## src/rtl/parte_ciaa_clk_pkg.sv

```systemverilog
// Shared types and default constants for the PLL-downstream reset and timebase logic.
package parte_ciaa_clk_pkg;

    typedef enum logic [1:0] {
        WAIT_LOCK = 2'd0,
        STABLE    = 2'd1,
        HOLD      = 2'd2,
        RUN       = 2'd3
    } state_e;

    localparam int unsigned LOSS_CNT_W             = 8;
    localparam int unsigned US_PER_S               = 1_000_000;
    localparam int unsigned DEF_CLK_HZ             = 50_000_000;
    localparam int unsigned DEF_TICK_MS_DIV        = 1000;
    localparam int unsigned DEF_LOCK_STABLE_CYCLES = 1024;
    localparam int unsigned DEF_RST_HOLD_CYCLES    = 16;

    // Bits needed to count 0..limit-1, never less than one.
    function automatic int unsigned cnt_width(input int unsigned limit);
        return (limit <= 1) ? 1 : $clog2(limit);
    endfunction

endpackage

```

## src/rtl/parte_ciaa_reset_gen_if.sv

```systemverilog
// Lock input, loss-clear and reset/tick outputs of the reset generator.
interface parte_ciaa_reset_gen_if;
    import parte_ciaa_clk_pkg::*;

    logic                  LOCK;
    logic                  LOSS_CLR;
    logic                  SYS_RST;
    logic                  READY;
    logic                  TICK_US;
    logic                  TICK_MS;
    logic [LOSS_CNT_W-1:0] LOSS_CNT;

    modport master (
        output LOCK,
        output LOSS_CLR,
        input  SYS_RST,
        input  READY,
        input  TICK_US,
        input  TICK_MS,
        input  LOSS_CNT
    );

    modport slave (
        input  LOCK,
        input  LOSS_CLR,
        output SYS_RST,
        output READY,
        output TICK_US,
        output TICK_MS,
        output LOSS_CNT
    );

endinterface

```

## src/rtl/parte_ciaa_sync2.sv

```systemverilog
// Generic two-flop synchronizer for asynchronous level inputs, with selectable reset value.
module parte_ciaa_sync2 #(
    parameter int unsigned      WIDTH   = 1,
    parameter logic [WIDTH-1:0] RST_VAL = '0
) (
    input  logic             i_clk,
    input  logic             i_rst,
    input  logic [WIDTH-1:0] i_d,
    output logic [WIDTH-1:0] o_q
);

    logic [WIDTH-1:0] r_meta;
    logic [WIDTH-1:0] r_sync;

    always_ff @(posedge i_clk) begin
        if (i_rst) begin
            r_meta <= RST_VAL;
            r_sync <= RST_VAL;
        end else begin
            r_meta <= i_d;
            r_sync <= r_meta;
        end
    end

    assign o_q = r_sync;

endmodule

```

## src/rtl/parte_ciaa_reset_gen.sv

```systemverilog
// Lock qualification, system reset sequencing, lock-loss counting and 1 us / 1 ms tick strobes.
module parte_ciaa_reset_gen
    import parte_ciaa_clk_pkg::*;
#(
    parameter int unsigned CLK_HZ             = DEF_CLK_HZ,
    parameter int unsigned TICK_US_DIV        = CLK_HZ / US_PER_S,
    parameter int unsigned TICK_MS_DIV        = DEF_TICK_MS_DIV,
    parameter int unsigned LOCK_STABLE_CYCLES = DEF_LOCK_STABLE_CYCLES,
    parameter int unsigned RST_HOLD_CYCLES    = DEF_RST_HOLD_CYCLES
) (
    input  logic                  CLK,
    input  logic                  RESET,
    parte_ciaa_reset_gen_if.slave bus
);

    localparam int unsigned QUAL_LIMIT = (LOCK_STABLE_CYCLES > RST_HOLD_CYCLES) ?
                                         LOCK_STABLE_CYCLES : RST_HOLD_CYCLES;
    localparam int unsigned QW = cnt_width(QUAL_LIMIT);
    localparam int unsigned UW = cnt_width(TICK_US_DIV);
    localparam int unsigned MW = cnt_width(TICK_MS_DIV);

    localparam logic [QW-1:0] STABLE_LAST = QW'(LOCK_STABLE_CYCLES - 1);
    localparam logic [QW-1:0] HOLD_LAST   = QW'(RST_HOLD_CYCLES - 1);
    localparam logic [UW-1:0] US_LAST     = UW'(TICK_US_DIV - 1);
    localparam logic [MW-1:0] MS_LAST     = MW'(TICK_MS_DIV - 1);

    state_e                r_state;
    state_e                w_next_state;
    logic                  w_lock_s;
    logic [QW-1:0]         r_qual_cnt;
    logic [UW-1:0]         r_us_cnt;
    logic [MW-1:0]         r_ms_cnt;
    logic [LOSS_CNT_W-1:0] r_loss_cnt;
    logic                  r_sys_rst;
    logic                  r_ready;
    logic                  r_tick_us;
    logic                  r_tick_ms;

    logic                  w_run_stay;
    logic                  w_loss_evt;
    logic                  w_us_hit;
    logic                  w_ms_hit;
    logic                  w_sys_rst_d;

    parte_ciaa_sync2 #(
        .WIDTH   (1),
        .RST_VAL (1'b0)
    ) u_lock_sync (
        .i_clk (CLK),
        .i_rst (RESET),
        .i_d   (bus.LOCK),
        .o_q   (w_lock_s)
    );

    always_ff @(posedge CLK) begin
        if (RESET) begin
            r_state <= WAIT_LOCK;
        end else begin
            r_state <= w_next_state;
        end
    end

    always_comb begin
        w_next_state = r_state;
        case (r_state)
            WAIT_LOCK: begin
                if (w_lock_s) w_next_state = STABLE;
            end
            STABLE: begin
                if (!w_lock_s)                       w_next_state = WAIT_LOCK;
                else if (r_qual_cnt == STABLE_LAST)  w_next_state = HOLD;
            end
            HOLD: begin
                if (!w_lock_s)                       w_next_state = WAIT_LOCK;
                else if (r_qual_cnt == HOLD_LAST)    w_next_state = RUN;
            end
            RUN: begin
                if (!w_lock_s) w_next_state = WAIT_LOCK;
            end
            default: w_next_state = WAIT_LOCK;
        endcase
    end

    // Registered outputs are computed from the next state so they change on the same edge as the FSM.
    always_comb begin
        w_run_stay  = (r_state == RUN) && (w_next_state == RUN);
        w_loss_evt  = (r_state == RUN) && !w_lock_s;
        w_us_hit    = (r_state == RUN) && (r_us_cnt == US_LAST);
        w_ms_hit    = w_us_hit && (r_ms_cnt == MS_LAST);
        w_sys_rst_d = (w_next_state != RUN);
    end

    always_ff @(posedge CLK) begin
        if (RESET) begin
            r_qual_cnt <= '0;
        end else if ((w_next_state != r_state) ||
                     ((r_state != STABLE) && (r_state != HOLD))) begin
            r_qual_cnt <= '0;
        end else begin
            r_qual_cnt <= r_qual_cnt + QW'(1);
        end
    end

    always_ff @(posedge CLK) begin
        if (RESET || !w_run_stay) begin
            r_us_cnt <= '0;
            r_ms_cnt <= '0;
        end else if (w_us_hit) begin
            r_us_cnt <= '0;
            r_ms_cnt <= w_ms_hit ? '0 : r_ms_cnt + MW'(1);
        end else begin
            r_us_cnt <= r_us_cnt + UW'(1);
        end
    end

    always_ff @(posedge CLK) begin
        if (RESET) begin
            r_loss_cnt <= '0;
        end else if (bus.LOSS_CLR) begin
            r_loss_cnt <= w_loss_evt ? LOSS_CNT_W'(1) : '0;
        end else if (w_loss_evt && (r_loss_cnt != '1)) begin
            r_loss_cnt <= r_loss_cnt + LOSS_CNT_W'(1);
        end
    end

    always_ff @(posedge CLK) begin
        if (RESET) begin
            r_sys_rst <= 1'b1;
            r_ready   <= 1'b0;
            r_tick_us <= 1'b0;
            r_tick_ms <= 1'b0;
        end else begin
            r_sys_rst <= w_sys_rst_d;
            r_ready   <= !w_sys_rst_d;
            r_tick_us <= w_run_stay && w_us_hit;
            r_tick_ms <= w_run_stay && w_ms_hit;
        end
    end

    assign bus.SYS_RST  = r_sys_rst;
    assign bus.READY    = r_ready;
    assign bus.TICK_US  = r_tick_us;
    assign bus.TICK_MS  = r_tick_ms;
    assign bus.LOSS_CNT = r_loss_cnt;

endmodule
```

## src/flat_wrapper.sv

```systemverilog
// flat-port wrapper written by rule: the top's interface ports become plain ports
module parte_ciaa_reset_gen_flat import parte_ciaa_clk_pkg::*;
#(
    parameter int unsigned CLK_HZ             = DEF_CLK_HZ,
    parameter int unsigned TICK_US_DIV        = CLK_HZ / US_PER_S,
    parameter int unsigned TICK_MS_DIV        = DEF_TICK_MS_DIV,
    parameter int unsigned LOCK_STABLE_CYCLES = DEF_LOCK_STABLE_CYCLES,
    parameter int unsigned RST_HOLD_CYCLES    = DEF_RST_HOLD_CYCLES
)
  (CLK, RESET, bus_LOCK, bus_LOSS_CLR, bus_SYS_RST, bus_READY, bus_TICK_US, bus_TICK_MS, bus_LOSS_CNT);
  parte_ciaa_reset_gen_if bus_i ();
  input  logic CLK;
  input  logic RESET;
  input wire logic [$bits(bus_i.LOCK)-1:0] bus_LOCK;
  input wire logic [$bits(bus_i.LOSS_CLR)-1:0] bus_LOSS_CLR;
  output wire logic [$bits(bus_i.SYS_RST)-1:0] bus_SYS_RST;
  output wire logic [$bits(bus_i.READY)-1:0] bus_READY;
  output wire logic [$bits(bus_i.TICK_US)-1:0] bus_TICK_US;
  output wire logic [$bits(bus_i.TICK_MS)-1:0] bus_TICK_MS;
  output wire logic [$bits(bus_i.LOSS_CNT)-1:0] bus_LOSS_CNT;
  assign bus_i.LOCK = bus_LOCK;
  assign bus_i.LOSS_CLR = bus_LOSS_CLR;
  assign bus_SYS_RST = bus_i.SYS_RST;
  assign bus_READY = bus_i.READY;
  assign bus_TICK_US = bus_i.TICK_US;
  assign bus_TICK_MS = bus_i.TICK_MS;
  assign bus_LOSS_CNT = bus_i.LOSS_CNT;
  parte_ciaa_reset_gen #(.CLK_HZ(CLK_HZ), .TICK_US_DIV(TICK_US_DIV), .TICK_MS_DIV(TICK_MS_DIV), .LOCK_STABLE_CYCLES(LOCK_STABLE_CYCLES), .RST_HOLD_CYCLES(RST_HOLD_CYCLES)) u_core (.CLK(CLK), .RESET(RESET), .bus(bus_i));
endmodule
```

## config.mk

```make
export PLATFORM = ihp-sg13g2
export DESIGN_NAME = parte_ciaa_reset_gen_flat
export DESIGN_NICKNAME = d
export VERILOG_FILES = /design/src/rtl/parte_ciaa_clk_pkg.sv /design/src/rtl/parte_ciaa_reset_gen_if.sv /design/src/rtl/parte_ciaa_sync2.sv /design/src/rtl/parte_ciaa_reset_gen.sv /design/src/flat_wrapper.sv
export SDC_FILE = /design/constraint.sdc
export NUM_CORES = 1
export LEC_CHECK = 0
export ABC_AREA = 1
export BUFFER_PORTS_ARGS = -buffer_cell sg13g2_buf_4
export CORE_MARGIN = 35
export CORE_UTILIZATION = 31
export DETAILED_ROUTE_END_ITERATION = 10
export PLACE_DENSITY_LB_ADDON = 0.2
export SYNTH_ARGS = -nofsm -noshare
export SYNTH_HDL_FRONTEND = slang
export SYNTH_SLANG_ARGS = --single-unit
export TNS_END_PERCENT = 5
```

## constraint.sdc

```tcl
create_clock -name CLK -period 1.45 [get_ports CLK]
set_input_delay 0.145 -clock CLK [delete_from_list [all_inputs] [get_ports CLK]]
set_output_delay 0.145 -clock CLK [all_outputs]
set_load 0.05 [all_outputs]
```

==> results of run 1 <==
## worst max-delay path, cell delays in order (launching register included)
cell	delay, ns
dfrbpq_1	0.21
nand2_2	0.08
nor3_2	0.09
nand4_1	0.15
nor3_2	0.11
nand3_1	0.13
nand2_2	0.07
a21oi_2	0.14
buf_1	0.12
nor3_1	0.10
## cells by family after synthesis
logic type	after synthesis	share of synthesized area [%]
DFF	42	57.7
and+or+nand+nor	125	30.3
other	1	0.204
xor gates and xnor gates	5	2.04
buffers and inverters	34	5.24
AOI/OAI and AO/OA	17	4.48
## worst max path at each step
stage,from,end,slack (ns),depth (start not counted)
6_report,u_core.r_qual_cnt[0],u_core.r_qual_cnt[3],0.13,9
5_1_grt,u_core.r_qual_cnt[0],u_core.r_qual_cnt[2],0.01,9
4_1_cts,u_core.r_state[1],u_core.r_ms_cnt[7],0.09,8
3_5_place_dp,u_core.r_state[1],u_core.r_ms_cnt[7],0.12,8
3_3_place_gp,u_core.r_state[1],u_core.r_ms_cnt[8],0.15,8
2_1_floorplan,u_core.r_qual_cnt[0],u_core.r_qual_cnt[1],0.13,8
## stage by stage
step,instance area (um2),std cells,util (%)
2_1_floorplan,3860,265,-
3_3_place_gp,4140,288,37.9
3_5_place_dp,4140,288,37.9
4_1_cts,4300,303,39.4
5_1_grt,4330,304,39.7
6_report,4330,304,39.7
## flip-flops by register name, indices dropped and copies added, names as in the netlist
register                   cells
u_core.r_ms_cnt               10
u_core.r_qual_cnt             10
u_core.bus.LOSS_CNT            8
u_core.r_us_cnt                6
u_core.r_state                 2
u_core.bus.READY               1
u_core.bus.SYS_RST             1
u_core.bus.TICK_MS             1
u_core.bus.TICK_US             1
u_core.u_lock_sync.o_q         1
u_core.u_lock_sync.r_meta      1
## placed cells by master (no fill, tap or decap), drive strengths merged
cell type  synthesis  routed
nor4               4       4
inv               34      40
a21oi             11      11
buf                0      33
nor2b              9       9
dfrbpq            42      42
xnor2              5       5
nand3              6       6
nor2              34      34
nor3              33      33
nand2b             7       7
and3               1       1
o21ai              6       6
tiehi              1      42
nand4              3       3
and2               1       1
nand2             27      27
## power groups by stage
stage	registers (W)	logic, W	clock network, W
after floorplan	0.00158	0.0000211	0
after global placement	0.00158	0.0000314	0
after detailed placement	0.00158	0.0000313	0
after CTS	0.00156	0.0000314	0.000544
after global routing	0.00156	0.0000372	0.000589
final	0.00156	0.0000323	0.000505
## routing by layer
layer / global-route usage (%) / part of all wire (%) / up-vias
Metal1: - / - / 869
Metal2: 5.70 / 50 / 627
Metal3: 4.33 / 49 / 10
Metal4: 0 / 1.5 / 0
Metal5: 0 / 0 / -
## area by class of cell
type / instances / area share [%]
clock inverter: 6 / 0.754
multi-input combinational: 147 / 30.7
clock buffer: 9 / 3.02
inverter: 34 / 4.31
timing repair buffer: 24 / 6.57
sequential: 42 / 47.6
tie: 42 / 7.04
## what timing repair did
action / in CTS / in global routing
gates resized for setup: 0 / 5
setup buffers: 0 / 1
endpoints found under the hold margin: 0 / 0
endpoints found under the setup margin: 0 / 5
hold buffers: 0 / 0
==> impl_metrics.csv, run 1 <==
group,metric,value,unit
critical_path,startpoint_type,"flip-flop",
clocking,cts.sinks,42,
synth,ys_ff_latch,42,
synth,synthCells,224,
timing,fmax,0.756,GHz
timing,hold_violations,0,
die,core_area,0.0109,mm2
power,power_density,485,mW/mm2
min_path,hold_depth,2,
outcome,status,"completed",
timing,worst_slew_pin_slew,0.198,ns
synth,yosys.area.top_type_share,57.7,%
synth,synth_area_leader_cell,"dfrbpq_1",
power,power.total,0.00210,W
critical_path,reg2reg_setup_slack,0.13,ns
die,taps,0,
global_routing,overflow,0,
die,die_height,177,um
critical_path,path_max_fanout,8,
power,peakVddDrop,0.00525,V
global_routing,grt_pass1_wl,8.65,mm
power,pwr-share-seq,74.4,%
clocking,htreeDepth,3,
placement,port_buffers,15,
power,power.share.switching,13.8,%
timing,setup_viol,0,
critical_path,r2r-end,"u_core.r_qual_cnt[3]",
timing,period_share,91.2,%
timing,relSlewSlack,92.1,%
timing,slew_violations,0,
critical_path,reg2reg_depth,9,
route,wl_metal2,2.55,mm
synth,yosysWarnings,1,
timing,fin_tns_setup,0,ns
job,drv_cap,0,
route,via_per_inst,4.95,
placement,hpwl,3.93,mm
critical_path,worstPathRequired,1.55,ns
global_routing,grt_pass1_vias,1577,
finish,register_area,0.00206,mm2
critical_path,crit_arrival,1.42,ns
clocking,cts_buffer_depth,2,
finish,layout-drive-gt1-share,12.8,%
clocking,cts_made_buffers,9,
finish,diodes,0,
synth,synth_area_per_cell,15.9,um2
min_path,min_to,"u_core.u_lock_sync.r_meta",
timing,rsz0062_at_grt,"false",
finish,final_nets,304,
clocking,cts_tree,"done",
die,die_area,0.0314,mm2
synth,yosysMostFrequentCell,"dfrbpq_1",
clocking,clk_pin_slew,0.04,ns
power,combPwrFrac,1.5,%
clocking,clkLatencyLatePin,0.23,ns
critical_path,r2r_start,"u_core.r_qual_cnt[0]",
die,row_count,27,
route,metal3WireLength,2.49,mm
route,wl,5.12,mm
power,p_leak,425,nW
route,first_pass_iters,4,
global_routing,grt_util_all_layers,2.47,%
synth,syn_area,0.00357,mm2
route,first_iter_violations,39,
timing,drv_fanout,0,
timing,min_period,1.32,ns
synth,yosys-top-cells-area,"dfrbpq_1 58%, nor3_1 7.9%, nor2_1 6.9%",
placement,gp_congestion,0.483,
synth,synth.distinct_cells,22,
placement,dp_slack,0.115,ns
finish,multi_input_area,0.00133,mm2
synth,synth_common_cells,"42 x dfrbpq_1, 34 x nor2_1, 33 x inv_1, 31 x nor3_1, 24 x nand2_1",
synth,synth_ff_type,"dfrbpq_1",
timing,clock_skew,0.00442,ns
route,route.metal4.wl,79,um
min_path,hold_path_class,"primary input to flip-flop",
timing,fin_hold_ws,0.0670,ns
finish,synthToLayoutAreaGrowth,21.5,%
global_routing,antenna_found_initial,0,
clocking,cts_root_buf,"buf_4",
die,num_io_pins,16,
route,drtAntennaViolNets,0,
route,wl_per_cell,16.8,um
power,p_int,0.00181,W
global_routing,grt_max_degree,9,
power,p_switching,0.000289,W
die,fp.dieW,177,um
synth,yosysSeqAreaShare,57.7,%
timing,worst_slack,0.127,ns
power,pwr-share-clk,24.0,%
route,vias,1506,
route,drc,0,
critical_path,cp-end-kind,"flip-flop",
critical_path,criticalPathCategory,"flip-flop to flip-flop",
min_path,worstHoldStart,"bus_LOCK",
die,start_util,32.6,%
finish,fill_cells,691,
Note: power is estimated with default switching activity, not from simulation.
==> run 2, diff against run 1 <==
SYNTH_HIERARCHICAL = 1   (was not set)
==> impl_metrics.csv, run 2 <==
group,metric,value,unit
outcome,status,"completed",
critical_path,path_max_fanout,4,
power,power_density,474,mW/mm2
die,start_util,33.0,%
die,taps,0,
critical_path,worstPathRequired,1.56,ns
placement,dp_slack,0.0789,ns
route,vias,1525,
placement,hpwl,4.02,mm
timing,worst_slack,0.180,ns
timing,period_share,87.6,%
finish,fill_cells,721,
synth,yosys.area.top_type_share,56.3,%
critical_path,reg2reg_setup_slack,0.18,ns
synth,synth_ff_type,"dfrbpq_1",
synth,synth.distinct_cells,21,
die,die_height,179,um
synth,yosysWarnings,5,
finish,layout_commonest_cell,"tiehi",
synth,ys_ff_latch,42,
global_routing,antenna_found_initial,0,
power,p_leak,422,nW
die,die_area,0.0319,mm2
critical_path,startpoint_type,"flip-flop",
global_routing,grt_pass1_vias,1553,
die,num_io_pins,16,
power,peakVddDrop,0.00231,V
synth,yosysMostFrequentCell,"dfrbpq_1",
global_routing,overflow,0,
synth,synth_area_per_cell,15.6,um2
critical_path,cp_common_cell,"nand2_1",
finish,fin_util,40.1,%
timing,drv_fanout,0,
power,p_int,0.00181,W
clocking,cts_made_buffers,9,
timing,relSlewSlack,84.5,%
die,core_area,0.0111,mm2
critical_path,slowest_delay,0.22,ns
clocking,clk_pin_slew,0.05,ns
min_path,hold_path_class,"primary input to flip-flop",
timing,fmax,0.787,GHz
route,wl_per_cell,16.7,um
synth,synthCells,234,
critical_path,crit_arrival,1.38,ns
timing,setup_viol,0,
timing,fin_tns_setup,0,ns
placement,port_buffers,15,
route,drtAntennaViolNets,0,
route,via_per_inst,4.84,
synth,syn_area,0.00365,mm2
critical_path,r2r-end,"u_core/r_ms_cnt[7]",
power,combPwrFrac,1.6,%
finish,final_nets,315,
critical_path,cp_top_family,"simple AND/OR/NAND/NOR gates",
finish,diodes,0,
clocking,cts_tree,"done",
critical_path,criticalPathCategory,"flip-flop to flip-flop",
clocking,cts.sinks,42,
critical_path,r2r_start,"u_core/r_state[1]",
global_routing,grt_pass1_wl,8.64,mm
power,power.share.switching,14.0,%
clocking,cts_root_buf,"buf_4",
synth,yosys-top-cells-area,"dfrbpq_1 56%, nor2_1 7.0%, inv_1 5.1%",
timing,clock_skew,0.00545,ns
power,pwr-share-clk,24.2,%
power,pwr-share-seq,74.2,%
critical_path,reg2reg_depth,9,
synth,synth_area_leader_cell,"dfrbpq_1",
job,drv_cap,0,
route,drc,0,
clocking,htreeDepth,3,
finish,layout-drive-gt1-share,13.3,%
critical_path,cp-end-kind,"flip-flop",
critical_path,path_buf_inv,1,
critical_path,critPathLaunch,"u_core/r_state[1]",
timing,hold_violations,0,
power,power.total,0.00211,W
power,p_switching,0.000294,W
critical_path,cp.depth,9,
finish,synthToLayoutAreaGrowth,21.6,%
synth,synth_common_cells,"42 x dfrbpq_1, 35 x nor2_1, 34 x inv_1, 23 x nand2_1, 20 x nor3_1",
critical_path,cp-endpoint,"u_core/r_ms_cnt[7]",
min_path,hold_depth,3,
route,first_pass_iters,4,
finish,layout_common_cells,"42 x tiehi, 41 x dfrbpq_1, 40 x inv_1, 34 x nor2_1, 26 x buf_4",
die,fp.dieW,179,um
timing,min_period,1.27,ns
synth,yosysSeqAreaShare,56.3,%
global_routing,grt_util_all_layers,2.44,%
critical_path,slowest_stage,"dfrbpq_1",
global_routing,grt_max_degree,9,
route,first_iter_violations,43,
timing,slew_violations,0,
placement,gp_congestion,0.484,
timing,rsz0062_at_grt,"false",
critical_path,path_cells,"nand2_1 -> nor2_1 -> nand2_1 -> nor3_2 -> nand2_1 -> inv_1 -> nand4_1 -> nand2_1 -> nor3_1",
route,wl,5.25,mm
die,row_count,27,
clocking,cts_buffer_depth,2,
clocking,postCtsHoldBufs,0,
clocking,clkLatencyLatePin,0.23,ns
timing,worst_slew_pin_slew,0.388,ns
## run 2: changes by cell type after synthesis, moves of 3 or more
cell / previous run / this run
nor3_1: 31 / 20
nor2b_1: 9 / 17
xor2_1: 0 / 6
a21oi_1: 10 / 15
nand3_1: 6 / 9
xnor2_1: 5 / 2
## run 2: cell families (layout without fill, tap and decap cells)
logic type | count (synthesis) | in the layout | synth area share [%]
other cells | 2 | 42 | 0.397
flops | 42 | 42 | 56.3
simple gates | 124 | 124 | 29.2
buf+inv | 36 | 77 | 5.46
compound gates | 22 | 22 | 5.46
xor+xnor | 8 | 8 | 3.18
## run 2: what timing repair did
| action | CTS | global route |
|---|---|---|
| setup endpoints to repair | 0 | 13 |
| setup buffers | 0 | 2 |
| gates resized for setup | 0 | 6 |
| hold endpoints to repair | 0 | 0 |
## run 2: power groups by stage
stage	registers (W)	logic [W]	clock network [W]
2_1_floorplan	0.00158	0.0000212	0
3_3_place_gp	0.00158	0.0000316	0
3_5_place_dp	0.00158	0.0000314	0
4_1_cts	0.00156	0.0000315	0.000538
5_1_grt	0.00156	0.0000393	0.000582
6_report	0.00156	0.0000341	0.000509
## run 2: cell type report
class	instances	area (um2)	area share [%]
timing repair buffer	26	312	7.03
clock inverter	6	32.7	0.735
tie	42	305	6.86
sequential	42	2060	46.4
clock buffer	9	131	2.94
multi-input combinational	154	1400	31.6
inverter	36	200	4.49
## run 2: through the flow
stage                     std cells  area (um2)  hold WS [ns]
final                           315        4440        0.0471
after global routing            315        4440        0.0147
after CTS                       313        4400        0.0315
after detailed placement        298        4230         0.242
after global placement          298        4230         0.240
after floorplan                 274        3940         0.198
## run 2: worst min-delay path by stage
stage / startpoint / endpoint / slack [ns]
floorplan: RESET / u_core/bus.LOSS_CNT[0] / 0.20
global placement: u_core/u_lock_sync/r_meta / u_core/u_lock_sync/o_q / 0.24
detailed placement: u_core/u_lock_sync/r_meta / u_core/u_lock_sync/o_q / 0.24
CTS: bus_LOCK / u_core/u_lock_sync/r_meta / 0.03
global route: bus_LOCK / u_core/u_lock_sync/r_meta / 0.01
finish: bus_LOCK / u_core/u_lock_sync/r_meta / 0.05
## run 2: per-layer routing
metal | up-vias | GRT usage (%) | wire [um]
Metal1 | 899 | - | -
Metal2 | 622 | 5.70 | 2830
Metal3 | 4 | 4.21 | 2410
Metal4 | 0 | 0 | 16
Metal5 | - | 0 | 0
## run 2: tightest hold or removal path, cell delays in order
cell    delay [ns]
buf_4         0.06
inv_2         0.03
nor2_2        0.02
==> run 3, diff against run 2 <==
CORE_MARGIN = not set   (was 35)
HOLD_SLACK_MARGIN = 0.08   (was not set)
==> impl_metrics.csv, run 3 (synthesized netlist as in run 2, its figures left out) <==
group,metric,value,unit
timing,worst_slew_pin_slew,0.195,ns
global_routing,grt_pass1_vias,1583,
timing,slew_violations,0,
timing,period_share,89.7,%
global_routing,globalRoutemetal3Util,6.59,%
power,power_density,468,mW/mm2
route,first_pass_iters,4,
global_routing,grt_pass1_wl,8.59,mm
critical_path,worstPathRequired,1.55,ns
finish,diodes,0,
clocking,cts.sinks,42,
route,wl_per_cell,15.9,um
clocking,clk_pin_slew,0.04,ns
route,metal3WireLength,2.28,mm
timing,clock_skew,0.00452,ns
min_path,hold_path_class,"primary input to flip-flop",
route,first_iter_violations,86,
clocking,clkLatencyLatePin,0.22,ns
finish,layout-drive-gt1-share,13.9,%
global_routing,top_usage_layer,"Metal2",
finish,synthToLayoutAreaGrowth,22.8,%
placement,gp_congestion,0.475,
global_routing,antenna_found_initial,0,
clocking,htreeDepth,3,
route,drtAntennaViolNets,0,
route,vias,1533,
timing,min_period,1.30,ns
timing,hold_violations,0,
global_routing,metal2_usage,8.77,%
job,drv_cap,0,
route,wl_metal2,2.69,mm
placement,hpwl,3.81,mm
die,die_height,144,um
die,row_count,28,
global_routing,grt_max_degree,9,
finish,fill_cells,747,
finish,instances_no_fill,317,
clocking,cts_root_buf,"buf_4",
power,peakVddDrop,0.00388,V
die,fp.dieW,144,um
power,p_leak,445,nW
critical_path,criticalPathCategory,"flip-flop to flip-flop",
route,via_per_inst,4.84,
finish,final_nets,317,
placement,port_buffers,15,
global_routing,grt.metal4_usage,0,%
die,core_area,0.0114,mm2
finish,layout_common_cells,"42 x tiehi, 40 x inv_1, 40 x dfrbpq_1, 35 x nor2_1, 25 x buf_4",
global_routing,grt_util_all_layers,3.78,%
outcome,status,"completed",
die,num_io_pins,16,
route,route.metal4.wl,65,um
clocking,cts_buffer_depth,2,
critical_path,crit_arrival,1.40,ns
route,wl,5.04,mm
die,die_area,0.0206,mm2
timing,fmax,0.769,GHz
clocking,cts_made_buffers,9,
timing,setup_viol,0,
timing,relSlewSlack,92.2,%
die,taps,0,
route,drc,0,
timing,rsz0062_at_grt,"true",
critical_path,cp-end-kind,"flip-flop",
critical_path,path_max_fanout,8,
placement,dp.cells,298,
critical_path,startpoint_type,"flip-flop",
finish,layout_commonest_cell,"tiehi",
global_routing,overflow,0,
power,power.total,0.00210,W
timing,drv_fanout,0,
clocking,cts_tree,"done",
timing,fin_hold_ws,0.159,ns
die,start_util,32.0,%
[run 3: changes by cell type in the layout (fill, tap and decap cells not counted), sizes merged]
cell and delta:
dlygate4sd3 +3, buf -1
[run 3: path summary, 6_finish.rpt]
path / depth (start not counted) / end / slack, ns / startpoint
hold reg to reg: 2 / u_core/u_lock_sync/o_q / 0.26 / u_core/u_lock_sync/r_meta
setup / recovery: 11 / u_core/r_qual_cnt[4] / 0.15 / u_core/r_qual_cnt[0]
hold / removal: 4 / u_core/bus.LOSS_CNT[5] / 0.16 / bus_LOSS_CLR
setup reg to reg: 11 / u_core/r_qual_cnt[4] / 0.15 / u_core/r_qual_cnt[0]
[run 3: through the flow]
step / util [%] / TNS, ns / cell area, um2 / setup WS [ns]
after CTS: 38.8 / 0 / 4440 / 0.0140
after floorplan: - / 0 / 3940 / 0.0126
after global placement: 37.0 / 0 / 4230 / 0.0755
after detailed placement: 37.0 / 0 / 4230 / 0.0285
final: 39.2 / 0 / 4490 / 0.149
after global routing: 39.2 / -0.0117 / 4490 / -0.0108
[run 3: what timing repair did]
item                                    4_1_cts  5_1_grt
setup buffers                                 0        1
resized for setup                             0       10
hold buffers                                  3        0
endpoints found under the setup margin        0       16
endpoints found under the hold margin         5        0
[run 3: cell type report]
type | count | area, um2 | share of cell area, %
Tie cell | 42 | 305 | 6.80
Timing Repair Buffer | 28 | 347 | 7.73
Inverter | 36 | 200 | 4.45
Sequential cell | 42 | 2060 | 46.0
Multi-Input combinational cell | 154 | 1410 | 31.4
Clock buffer | 9 | 131 | 2.91
Clock inverter | 6 | 32.7 | 0.728
[run 3: metal layers]
metal	up-vias	share of wire, %
Metal1	901	-
Metal2	613	53
Metal5	-	0
Metal3	19	45
Metal4	0	1.3
[run 3: where the power goes]
group,internal [W],switching (W)
Combinational,0.0000133,0.0000243
Sequential,0.00156,0.00000145
Clock,0.000240,0.000255
[run 3: worst max-delay path: stages, from the launching register on]
cell and delay [ns]:
dfrbpq_2 0.20, nand2_2 0.08, nor3_2 0.08, nand4_1 0.14, nor3_2 0.12, nand3_1 0.15
nand2_1 0.07, nand2_1 0.05, nand2_1 0.04, nand2_2 0.06, buf_4 0.10, nor2b_1 0.06
